**config.mk**
```make
export PLATFORM = ihp-sg13g2
export DESIGN_NAME = pipe_ctrl
export DESIGN_NICKNAME = d
export VERILOG_FILES = /design/src/rtl/pipe_ctrl_pkg.sv /design/src/rtl/pipe_ctrl_hazard_detect.sv /design/src/rtl/pipe_ctrl.sv
export SDC_FILE = /design/constraint.sdc
export NUM_CORES = 1
export LEC_CHECK = 0
export ABC_AREA = 1
export BUFFER_PORTS_ARGS = -buffer_cell sg13g2_buf_4
export CAP_MARGIN = 40
export CORE_UTILIZATION = 30
export CTS_CLUSTER_SIZE = 7
export DETAILED_ROUTE_END_ITERATION = 10
export GPL_ROUTABILITY_DRIVEN = 1
export PLACE_DENSITY = 0.56
export REMOVE_ABC_BUFFERS = 1
export SLEW_MARGIN = 30
export SYNTH_ARGS = -nofsm -noshare
export SYNTH_HDL_FRONTEND = slang
export SYNTH_SLANG_ARGS = --single-unit
```
**constraint.sdc**
```tcl
create_clock -name clk -period 5.35 [get_ports clk]
set_input_delay 1.3375 -clock clk [delete_from_list [all_inputs] [get_ports clk]]
set_output_delay 1.3375 -clock clk [all_outputs]
set_load 0.1 [all_outputs]
```
**src/rtl/pipe_ctrl_pkg.sv**
```systemverilog
// Shared constants and types for the pipeline stall/flush sequencer.
// Each output control vector is packed in this order: {pc_stall, if_id_stall, id_ex_stall, if_id_flush, id_ex_flush, ex_mem_bubble}.
package pipe_ctrl_pkg;

   localparam int REG_ADDR_WIDTH = 5;
   localparam int PCTL_ST_WIDTH  = 2;

   localparam logic [PCTL_ST_WIDTH-1:0] PCTL_RUN = 2'b00;
   localparam logic [PCTL_ST_WIDTH-1:0] PCTL_MCW = 2'b01;

   typedef struct packed {
      logic pc_stall;
      logic if_id_stall;
      logic id_ex_stall;
      logic if_id_flush;
      logic id_ex_flush;
      logic ex_mem_bubble;
   } pctl_ctl_t;

   localparam pctl_ctl_t CTL_NONE   = '{1'b0, 1'b0, 1'b0, 1'b0, 1'b0, 1'b0};
   localparam pctl_ctl_t CTL_BRANCH = '{1'b0, 1'b0, 1'b0, 1'b1, 1'b1, 1'b0};
   localparam pctl_ctl_t CTL_MCHOLD = '{1'b1, 1'b1, 1'b1, 1'b0, 1'b0, 1'b1};
   localparam pctl_ctl_t CTL_LDUSE  = '{1'b1, 1'b1, 1'b0, 1'b0, 1'b1, 1'b0};

endpackage

```
**src/rtl/pipe_ctrl_hazard_detect.sv**
```systemverilog
// Combinational load-use comparator between the ID sources and the EX destination.
// The x0 destination never matches, so a load into x0 cannot cause a stall.
module hazard_detect
   import pipe_ctrl_pkg::*;
#(
   parameter int REG_AW = REG_ADDR_WIDTH
) (
   input  logic [REG_AW-1:0] id_rs1_addr_i,
   input  logic [REG_AW-1:0] id_rs2_addr_i,
   input  logic              id_rs1_used_i,
   input  logic              id_rs2_used_i,
   input  logic [REG_AW-1:0] ex_rd_addr_i,
   input  logic              ex_mem_read_i,
   output logic              lu_o
);

   logic rs1_hit;
   logic rs2_hit;

   assign rs1_hit = id_rs1_used_i & (id_rs1_addr_i == ex_rd_addr_i);
   assign rs2_hit = id_rs2_used_i & (id_rs2_addr_i == ex_rd_addr_i);
   assign lu_o    = ex_mem_read_i & (ex_rd_addr_i != '0) & (rs1_hit | rs2_hit);

endmodule

```
**src/rtl/pipe_ctrl.sv**
```systemverilog
// Stall/flush sequencer: branch flush, multi-cycle EX hold with timeout abort,
// load-use bubble insertion, and saturating stall/flush performance counters.
//
// state | meaning
// RUN   | normal issue; hazards and branches resolved combinationally
// MCW   | waiting on a multi-cycle EX result, pipeline held
module pipe_ctrl
   import pipe_ctrl_pkg::*;
#(
   parameter int REG_AW     = REG_ADDR_WIDTH,
   parameter int CNT_W      = 32,
   parameter int MC_TIMEOUT = 64
) (
   input  logic              clk,
   input  logic              rst,
   input  logic [REG_AW-1:0] id_rs1_addr_i,
   input  logic [REG_AW-1:0] id_rs2_addr_i,
   input  logic              id_rs1_used_i,
   input  logic              id_rs2_used_i,
   input  logic [REG_AW-1:0] ex_rd_addr_i,
   input  logic              ex_mem_read_i,
   input  logic              ex_branch_taken_i,
   input  logic              ex_mc_start_i,
   input  logic              ex_mc_done_i,
   output logic              pc_stall_o,
   output logic              if_id_stall_o,
   output logic              id_ex_stall_o,
   output logic              if_id_flush_o,
   output logic              id_ex_flush_o,
   output logic              ex_mem_bubble_o,
   output logic              mc_err_o,
   output logic [CNT_W-1:0]  stall_cnt_o,
   output logic [CNT_W-1:0]  flush_cnt_o
);

   localparam int TMO_W = (MC_TIMEOUT > 2) ? $clog2(MC_TIMEOUT) : 1;
   // Abort on the edge that would bring the count to MC_TIMEOUT-1, so the
   // RUN start cycle plus the MCW cycles add up to exactly MC_TIMEOUT held cycles.
   localparam logic [TMO_W-1:0] TMO_LAST = TMO_W'(MC_TIMEOUT - 2);

   logic [PCTL_ST_WIDTH-1:0] state_q;
   logic [PCTL_ST_WIDTH-1:0] state_d;
   logic [TMO_W-1:0]         tmo_cnt_q;
   logic                     mc_blk_q;
   logic                     mc_err_q;
   logic [CNT_W-1:0]         stall_cnt_q;
   logic [CNT_W-1:0]         flush_cnt_q;
   logic                     lu;
   logic                     mc_start;
   logic                     mc_hold;
   logic                     tmo_hit;
   logic                     enter_mcw;
   pctl_ctl_t                ctl;

   hazard_detect #(
      .REG_AW (REG_AW)
   ) u_hazard_detect (
      .id_rs1_addr_i (id_rs1_addr_i),
      .id_rs2_addr_i (id_rs2_addr_i),
      .id_rs1_used_i (id_rs1_used_i),
      .id_rs2_used_i (id_rs2_used_i),
      .ex_rd_addr_i  (ex_rd_addr_i),
      .ex_mem_read_i (ex_mem_read_i),
      .lu_o          (lu)
   );

   // After a timeout the same stuck op must not re-trigger until start drops.
   assign mc_start  = ex_mc_start_i & ~mc_blk_q;
   assign mc_hold   = ~ex_mc_done_i & (((state_q == PCTL_RUN) & mc_start) | (state_q == PCTL_MCW));
   assign tmo_hit   = (state_q == PCTL_MCW) & ~ex_mc_done_i & (tmo_cnt_q == TMO_LAST);
   assign enter_mcw = (state_q == PCTL_RUN) & mc_start & ~ex_mc_done_i & ~ex_branch_taken_i;

   always_comb begin
      ctl = CTL_NONE;
      if (rst)
         ctl = CTL_NONE;
      else if (ex_branch_taken_i)
         ctl = CTL_BRANCH;
      else if (mc_hold)
         ctl = CTL_MCHOLD;
      else if (lu)
         ctl = CTL_LDUSE;
   end

   always_comb begin
      state_d = state_q;
      case (state_q)
         PCTL_RUN: if (enter_mcw) state_d = PCTL_MCW;
         PCTL_MCW: if (ex_mc_done_i || tmo_hit) state_d = PCTL_RUN;
         default:  state_d = PCTL_RUN;
      endcase
   end

   always_ff @(posedge clk) begin
      if (rst) begin
         state_q     <= PCTL_RUN;
         tmo_cnt_q   <= '0;
         mc_blk_q    <= 1'b0;
         mc_err_q    <= 1'b0;
         stall_cnt_q <= '0;
         flush_cnt_q <= '0;
      end else begin
         state_q <= state_d;
         if (enter_mcw)
            tmo_cnt_q <= '0;
         else if (state_q == PCTL_MCW)
            tmo_cnt_q <= tmo_cnt_q + 1'b1;
         if (tmo_hit)
            mc_blk_q <= 1'b1;
         else if (!ex_mc_start_i)
            mc_blk_q <= 1'b0;
         if (tmo_hit)
            mc_err_q <= 1'b1;
         if (ctl.pc_stall && (stall_cnt_q != '1))
            stall_cnt_q <= stall_cnt_q + 1'b1;
         if (ex_branch_taken_i && (flush_cnt_q != '1))
            flush_cnt_q <= flush_cnt_q + 1'b1;
      end
   end

   assign pc_stall_o      = ctl.pc_stall;
   assign if_id_stall_o   = ctl.if_id_stall;
   assign id_ex_stall_o   = ctl.id_ex_stall;
   assign if_id_flush_o   = ctl.if_id_flush;
   assign id_ex_flush_o   = ctl.id_ex_flush;
   assign ex_mem_bubble_o = ctl.ex_mem_bubble;
   assign mc_err_o        = mc_err_q;
   assign stall_cnt_o     = stall_cnt_q;
   assign flush_cnt_o     = flush_cnt_q;

endmodule

```
**ihp-sg13g2_excerpts/config.mk**
```make
# Excerpt of ihp-sg13g2/config.mk
# A value set with ?= is a default, which the design's own settings replace.
export DONT_USE_CELLS += \
sg13g2_lgcp_1 \
sg13g2_sighold \
sg13g2_slgcp_1 \
sg13g2_dfrbp_2
export CORE_MARGIN ?= 17.5
export PLACE_DENSITY ?= 0.65
export MIN_ROUTING_LAYER    ?= Metal2
export MAX_ROUTING_LAYER    ?= Metal5
```
**ihp-sg13g2_excerpts/tech.lef**
```lef
# Excerpt of ihp-sg13g2/lef/sg13g2_tech.lef
LAYER Metal2
  TYPE ROUTING ;
  DIRECTION VERTICAL ;
  PITCH 0.48 ;
  WIDTH 0.20 ;
END Metal2
LAYER Metal3
  TYPE ROUTING ;
  DIRECTION HORIZONTAL ;
  PITCH 0.42 ;
  WIDTH 0.20 ;
END Metal3
LAYER Metal4
  TYPE ROUTING ;
  DIRECTION VERTICAL ;
  PITCH 0.48 ;
  WIDTH 0.20 ;
END Metal4
LAYER Metal5
  TYPE ROUTING ;
  DIRECTION HORIZONTAL ;
  PITCH 0.42 ;
  WIDTH 0.20 ;
END Metal5
# Excerpt of ihp-sg13g2/lef/sg13g2_stdcell.lef
SITE CoreSite
  CLASS CORE ;
  SIZE 0.48 BY 3.78 ;
END CoreSite
```
**ihp-sg13g2_excerpts/setRC.tcl**
```tcl
# Excerpt of ihp-sg13g2/setRC.tcl
# Resistance in kohm and capacitance in pF, per um of wire. Final timing uses extracted values instead.
set_layer_rc -layer Metal2 -resistance 2.53519E-03 -capacitance 1.69121E-04
set_layer_rc -layer Metal3 -resistance 1.54329E-03 -capacitance 1.82832E-04
set_layer_rc -layer Metal4 -resistance 6.31424E-04 -capacitance 1.66454E-04
set_layer_rc -layer Metal5 -resistance 6.84051E-04 -capacitance 8.57431E-05
set_wire_rc -signal -resistance 2.07259E-03 -capacitance 1.73072E-04
set_wire_rc -clock -resistance 2.48603E-03 -capacitance 1.44812E-04
```
**ihp-sg13g2_excerpts/cells.lib**
```liberty
/* Parts of the Liberty data used for synthesis and timing (excerpt, values as in the source). It
   holds, for a selection of cell families, the type with the most instances after synthesis. Some
   cells of the worst setup path after synthesis are included. Some of that path's arcs have their
   delay table, with only the index points near the path's slews and loads. Of an arc's conditions,
   only those that set its delay on the path are kept. Other cells, attributes and tables are
   omitted. */
/* ihp-sg13g2/lib/sg13g2_stdcell_typ_1p20V_25C.lib */
library (sg13g2_stdcell_typ_1p20V_25C) {
  delay_model : table_lookup;
  capacitive_load_unit (1,pf);
  leakage_power_unit : "1pW";
  time_unit : "1ns";
  voltage_unit : "1V";
  nom_temperature : 25;
  nom_voltage : 1.2;
  operating_conditions (sg13g2_stdcell_typ_1p20V_25C) {
    process : 1;
    temperature : 25;
    voltage : 1.2;
  }
  lu_table_template (TIMING_DELAY_7x7ds1) {
    variable_1 : input_net_transition;
    variable_2 : total_output_net_capacitance;
  }
  cell (sg13g2_a21oi_1) {
    area : 9.072;
    pin (Y) {
      direction : "output";
      function : "!((A1*A2)+B1)";
      timing () {
        related_pin : "B1";
        timing_sense : negative_unate;
        timing_type : combinational;
        when : "(A1 * !A2)";
        cell_fall (TIMING_DELAY_7x7ds1) {
          index_1 ("0.0966, 0.174, 0.3294");
          index_2 ("0.001, 0.0234");
          values ( \
            "0.0440485, 0.120523", \
            "0.0556424, 0.155019", \
            "0.0705636, 0.206756" \
          );
        }
      }
    }
    pin (A1) {
      direction : "input";
      capacitance : 0.00301392;
    }
    pin (A2) {
      direction : "input";
      capacitance : 0.00304949;
    }
    pin (B1) {
      direction : "input";
      capacitance : 0.00287829;
    }
  }
  cell (sg13g2_buf_1) {
    area : 7.2576;
    pin (X) {
      direction : "output";
      function : "A";
      timing () {
        related_pin : "A";
        timing_sense : positive_unate;
        timing_type : combinational;
        cell_rise (TIMING_DELAY_7x7ds1) {
          index_1 ("0.174, 0.3294, 0.6408");
          index_2 ("0.0648, 0.108");
          values ( \
            "0.286279, 0.406452", \
            "0.317797, 0.437829", \
            "0.363637, 0.483223" \
          );
        }
      }
    }
    pin (A) {
      direction : "input";
      capacitance : 0.00226339;
    }
  }
  cell (sg13g2_dfrbpq_1) {
    area : 48.9888;
    cell_leakage_power : 510.516;
    pin (Q) {
      direction : "output";
      function : "IQ";
    }
    pin (CLK) {
      direction : "input";
      capacitance : 0.00276968;
    }
    pin (D) {
      direction : "input";
      capacitance : 0.00141962;
    }
    pin (RESET_B) {
      direction : "input";
      capacitance : 0.00508666;
    }
    ff (IQ,IQN) {
      clear : "RESET_B'";
      clocked_on : "CLK";
      next_state : "D";
    }
  }
  cell (sg13g2_inv_1) {
    area : 5.4432;
    cell_leakage_power : 63.0032;
    pin (Y) {
      direction : "output";
      function : "!(A)";
      timing () {
        related_pin : "A";
        timing_sense : negative_unate;
        timing_type : combinational;
        cell_rise (TIMING_DELAY_7x7ds1) {
          index_1 ("0.0186, 0.0966");
          index_2 ("0.001, 0.0234, 0.039");
          values ( \
            "0.0205647, 0.0848969, 0.128137", \
            "0.0398334, 0.127379, 0.172342" \
          );
        }
      }
    }
    pin (A) {
      direction : "input";
      capacitance : 0.00286745;
    }
  }
  cell (sg13g2_nand2_1) {
    area : 7.2576;
    cell_leakage_power : 81.2456;
    pin (Y) {
      direction : "output";
      function : "!(A*B)";
      timing () {
        related_pin : "A";
        timing_sense : negative_unate;
        timing_type : combinational;
        cell_fall (TIMING_DELAY_7x7ds1) {
          index_1 ("0.0186, 0.0966");
          index_2 ("0.001, 0.0234");
          values ( \
            "0.0301493, 0.124142", \
            "0.0529312, 0.165599" \
          );
        }
      }
    }
    pin (A) {
      direction : "input";
      capacitance : 0.00288593;
    }
    pin (B) {
      direction : "input";
      capacitance : 0.00297812;
    }
  }
  cell (sg13g2_nor2_1) {
    area : 7.2576;
    cell_leakage_power : 82.9235;
    pin (Y) {
      direction : "output";
      function : "!(A+B)";
    }
    pin (A) {
      direction : "input";
      capacitance : 0.00304068;
    }
    pin (B) {
      direction : "input";
      capacitance : 0.00291906;
    }
  }
}
```
# The excerpt's cells in the synthesized netlist
[synth_cells_by_type]
columns = ["cell", "count", "total_area_um2"]
rows = [
  ["nand2_1", 77, 558.8],
  ["dfrbpq_1", 73, 3576.2],
  ["inv_1", 56, 304.8],
  ["nor2_1", 49, 355.6],
  ["a21oi_1", 45, 408.2],
  ["buf_1", 13, 94.3],
  ["types not in the excerpt (27)", 205, 2286.1],
  ["all cells", 518, 7584.1],
]

# Slew, load and delay along the worst setup path after synthesis
# No wires, ideal clock.
[synth_path_start]
path_type = "input -> output"
input_arrival_ns = 1.3375
[synth_arcs]
columns = ["cell", "arc", "edge_in_out", "in_slew_ns", "load_cap_pF", "arc_delay_ns"]
rows = [
  ["inv_1", "A to Y", "fall to rise", 0.0000, 0.0122, 0.0455],
  ["nand2_1", "A to Y", "rise to fall", 0.0538, 0.0028, 0.0488],
  ["nor3_1", "C to Y", "fall to rise", 0.0354, 0.0059, 0.1043],
  ["a21oi_1", "B1 to Y", "rise to fall", 0.1142, 0.0057, 0.0639],
  ["nor2b_1", "A to Y", "fall to rise", 0.0634, 0.1052, 0.6599],
  ["inv_1", "A to Y", "rise to fall", 0.8652, 0.0029, 0.1100],
  ["nand2_1", "B to Y", "fall to rise", 0.1093, 0.1145, 0.3940],
  ["buf_1", "A to X", "rise to rise", 0.4744, 0.1000, 0.4368],
]
[synth_path_end]
arrival_ns = 3.2006
required_time_ns = 4.0125
setup_slack_ns = 0.8120

==> load_flow_metrics.sql <==
INSERT INTO impl_metrics (metric_group, metric, value, unit) VALUES
('run_status', 'run_status', 'complete, but fails checks', ''),
('run_status', 'failing_checks', 'max-fanout violations', ''),
('route', 'drtIter0Drc', '163', ''),
('route', 'drt-wirelength-per-cell', '22.3', 'um'),
('setup_path', 'r2r_setup_slack', '2.40', 'ns'),
('clocking', 'tritoncts', 'done', ''),
('clocking', 'h_tree_lvls', '4', ''),
('route', 'route.antenna.remaining_nets', '0', ''),
('global_routing', 'grt_pass1_vias', '3880', ''),
('setup_path', 'worstPathCellList', 'buf_4, xnor2_1, nor2b_1, nand4_1, nand2_1, nand4_1, nand2b_1, nand2_1, buf_4', ''),
('setup_path', 'critPathBufInv', '2', ''),
('sta', 'setup-tns-final', '0', 'ns'),
('die', 'die_height', '194', 'um'),
('final_layout', 'num-nets-final', '730', ''),
('placed_design', 'gp_routability_congestion', '0.505', ''),
('clocking', 'cts_setup_buffers', '0', ''),
('final_layout', 'final_common_cell', 'sg13g2_buf_4', ''),
('sta', 'fanout_violations', '1', ''),
('synth', 'yosysWarnings', '1', ''),
('setup_path', 'largest_stage_delay_on_the_critical_path', '0.22', 'ns'),
('setup_path', 'critical_path_class', 'in2out', ''),
('die', 'dieWidth', '194', 'um'),
('sta', 'min_period', '3.80', 'ns'),
('power_and_ir_drop', 'powerDensity', '144', 'nW/um^2'),
('clocking', 'clk_latency_worst_skew_pair', '0.30', 'ns'),
('global_routing', 'grt_start_max_net_pins', '17', ''),
('power_and_ir_drop', 'peakVddDrop', '0.00109', 'V'),
('sta', 'measured_slew_at_the_worst_slew_check_pin', '0.247', 'ns'),
('final_layout', 'num_antenna_cells', '0', ''),
('synth', 'distinct_cell_type_count_after_synthesis', '33', ''),
('setup_path', 'crit_arrival', '2.46', 'ns'),
('route', 'route.detailed.drc', '0', ''),
('synth', 'synth_area_leader_cell', 'sg13g2_dfrbpq_1', ''),
('synth', 'seq_area_frac_synth', '47.2', '%'),
('worst_hold_path', 'hold_class', 'reg2reg', ''),
('sta', 'max_freq', '263', 'MHz'),
('sta', 'layout_worst_path_cycle_share', '71.0', '%'),
('die', 'floorplan.rows', '41', ''),
('route', 'routed-via-count', '3788', ''),
('synth', 'postSynthCellCount', '518', ''),
('final_layout', 'post_route_cells_drive_above_1_share', '20.4', '%'),
('global_routing', 'grt_usage', '5.90', '%'),
('global_routing', 'grt_antenna_before_repair', '0', ''),
('setup_path', 'crit_family', 'simple AND/OR/NAND/NOR gates', ''),
('global_routing', 'grt_overflow_total', '0', ''),
('die', 'io_pins', '94', ''),
('clocking', 'cts_made_buffers', '17', ''),
('clocking', 'clk_root_buffer_cell', 'sg13g2_buf_8', ''),
('synth', 'syn_area_per_cell', '14.6', 'um^2'),
('final_layout', 'stdcell_count', '712', ''),
('setup_path', 'endpoint_kind', 'primary output', ''),
('clocking', 'clockBufferDepth', '2', ''),
('setup_path', 'timing.critical_path.slowest_stage_cell', 'sg13g2_buf_4', ''),
('final_layout', 'mostFrequentLayoutCells', 'sg13g2_buf_4 (93), sg13g2_nand2_1 (77), sg13g2_dfrbpq_1 (73), sg13g2_tiehi (73), sg13g2_inv_1 (63)', ''),
('power_and_ir_drop', 'finalPower', '1.47', 'mW'),
('synth', 'synth_seq_cells', '73', ''),
('sta', 'rsz0062_at_grt', 'no', ''),
('clocking', 'cts_repair_resize_count', '0', ''),
('clocking', 'cts_hold_buf', '0', ''),
('power_and_ir_drop', 'cell_leakage_power', '952', 'nW'),
('sta', 'worst_slew_margin_rel', '90.2', '%'),
('placed_design', 'post-place-cells', '688', ''),
('synth', 'synthTopCellsByArea', 'sg13g2_dfrbpq_1 (47%), sg13g2_nand2_1 (7.4%), sg13g2_a21oi_1 (5.4%), sg13g2_nor2_1 (4.7%), sg13g2_nand3_1 (4.5%)', ''),
('setup_path', 'cp_data_required_time', '4.01', 'ns'),
('die', 'fp.dieArea', '37600', 'um^2'),
('synth', 'synth_top_area_share', '47.2', '%'),
('sta', 'number_of_setup_violations_in_the_final_report', '0', ''),
('clocking', 'path_clk_slew', '0.03', 'ns'),
('final_layout', 'syn_to_final_growth', '34.3', '%'),
('setup_path', 'critPathLaunchType', 'primary input', ''),
('synth', 'synth_area', '7580', 'um^2');
## layer usage
metal	track usage [%]	up-vias	wire length, um
Metal5	0	-	0
Metal2	15.0	1652	8840
Metal3	9.20	59	6810
Metal4	0	0	205
Metal1	-	2077	-
## synth_stat cells, types with 8 or more instances
library cell / number
sg13g2_nand2_1: 77
sg13g2_dfrbpq_1: 73
sg13g2_inv_1: 56
sg13g2_nor2_1: 49
sg13g2_a21oi_1: 45
sg13g2_nand3_1: 38
sg13g2_nor3_1: 34
sg13g2_xnor2_1: 19
sg13g2_nand4_1: 18
sg13g2_buf_1: 13
sg13g2_nand2_2: 12
sg13g2_nor2b_1: 12
sg13g2_a21oi_2: 9
sg13g2_o21ai_1: 8
## layout make-up
| class | instances | area (um^2) |
|---|---|---|
| clock inverters | 7 | 38.1 |
| fillers | 1538 | 14400 |
| clock buffers | 17 | 749 |
| inverters | 58 | 319 |
| multi-input cells | 364 | 3430 |
| repair buffers | 120 | 1550 |
| tie cells | 73 | 530 |
| flip-flops and latches | 73 | 3580 |
## state kept, by name, indices dropped and copies added, names as in the netlist
name	count
flush_cnt_o	32
mc_blk_q	1
mc_err_o	1
stall_cnt_o	32
state_q	1
tmo_cnt_q	6
## metrics by stage
stage	util (%)	hold slack, ns	worst slack [ns]	area (um^2)
after floorplan	-	0.271	0.353	7850
after global placement	38.3	0.286	1.62	9400
after detailed placement	38.3	0.293	1.53	9400
after CTS	41.5	0.303	1.52	10200
after global routing	41.5	0.324	1.44	10200
final	41.5	0.299	1.55	10200
## report_power, final
| group | switching [mW] | internal (mW) |
|---|---|---|
| combinational | 0.0495 | 0.0230 |
| sequential | 0.00339 | 0.744 |
| clock | 0.195 | 0.451 |
## logic make-up after synthesis
kind of cell / after synthesis / share of synthesized area [%]
XOR/XNOR: 24 / 4.59
AND/OR/NAND/NOR: 272 / 31.5
other: 1 / 0.0957
AO/OA/AOI/OAI: 68 / 9.07
flip-flops: 73 / 47.2
buffers and inverters: 80 / 7.58
## worst paths after layout
kind | start | endpoint | depth (start not counted)
setup / recovery | ex_rd_addr_i[2] | pc_stall_o | 9
hold / removal | tmo_cnt_q[4] | tmo_cnt_q[4] | 2
setup reg to reg | flush_cnt_o[0] | flush_cnt_o[9] | 18
hold reg to reg | tmo_cnt_q[4] | tmo_cnt_q[4] | 2
## tightest hold or removal path: cells and delay by family, from the launching register on
| kind | cells | cell delay (ns) |
|---|---|---|
| AND/OR/NAND/NOR | 1 | 0.04 |
| flip-flops | 1 | 0.18 |
| AO/OA/AOI/OAI | 1 | 0.05 |
(Power assumes the default switching activity.)
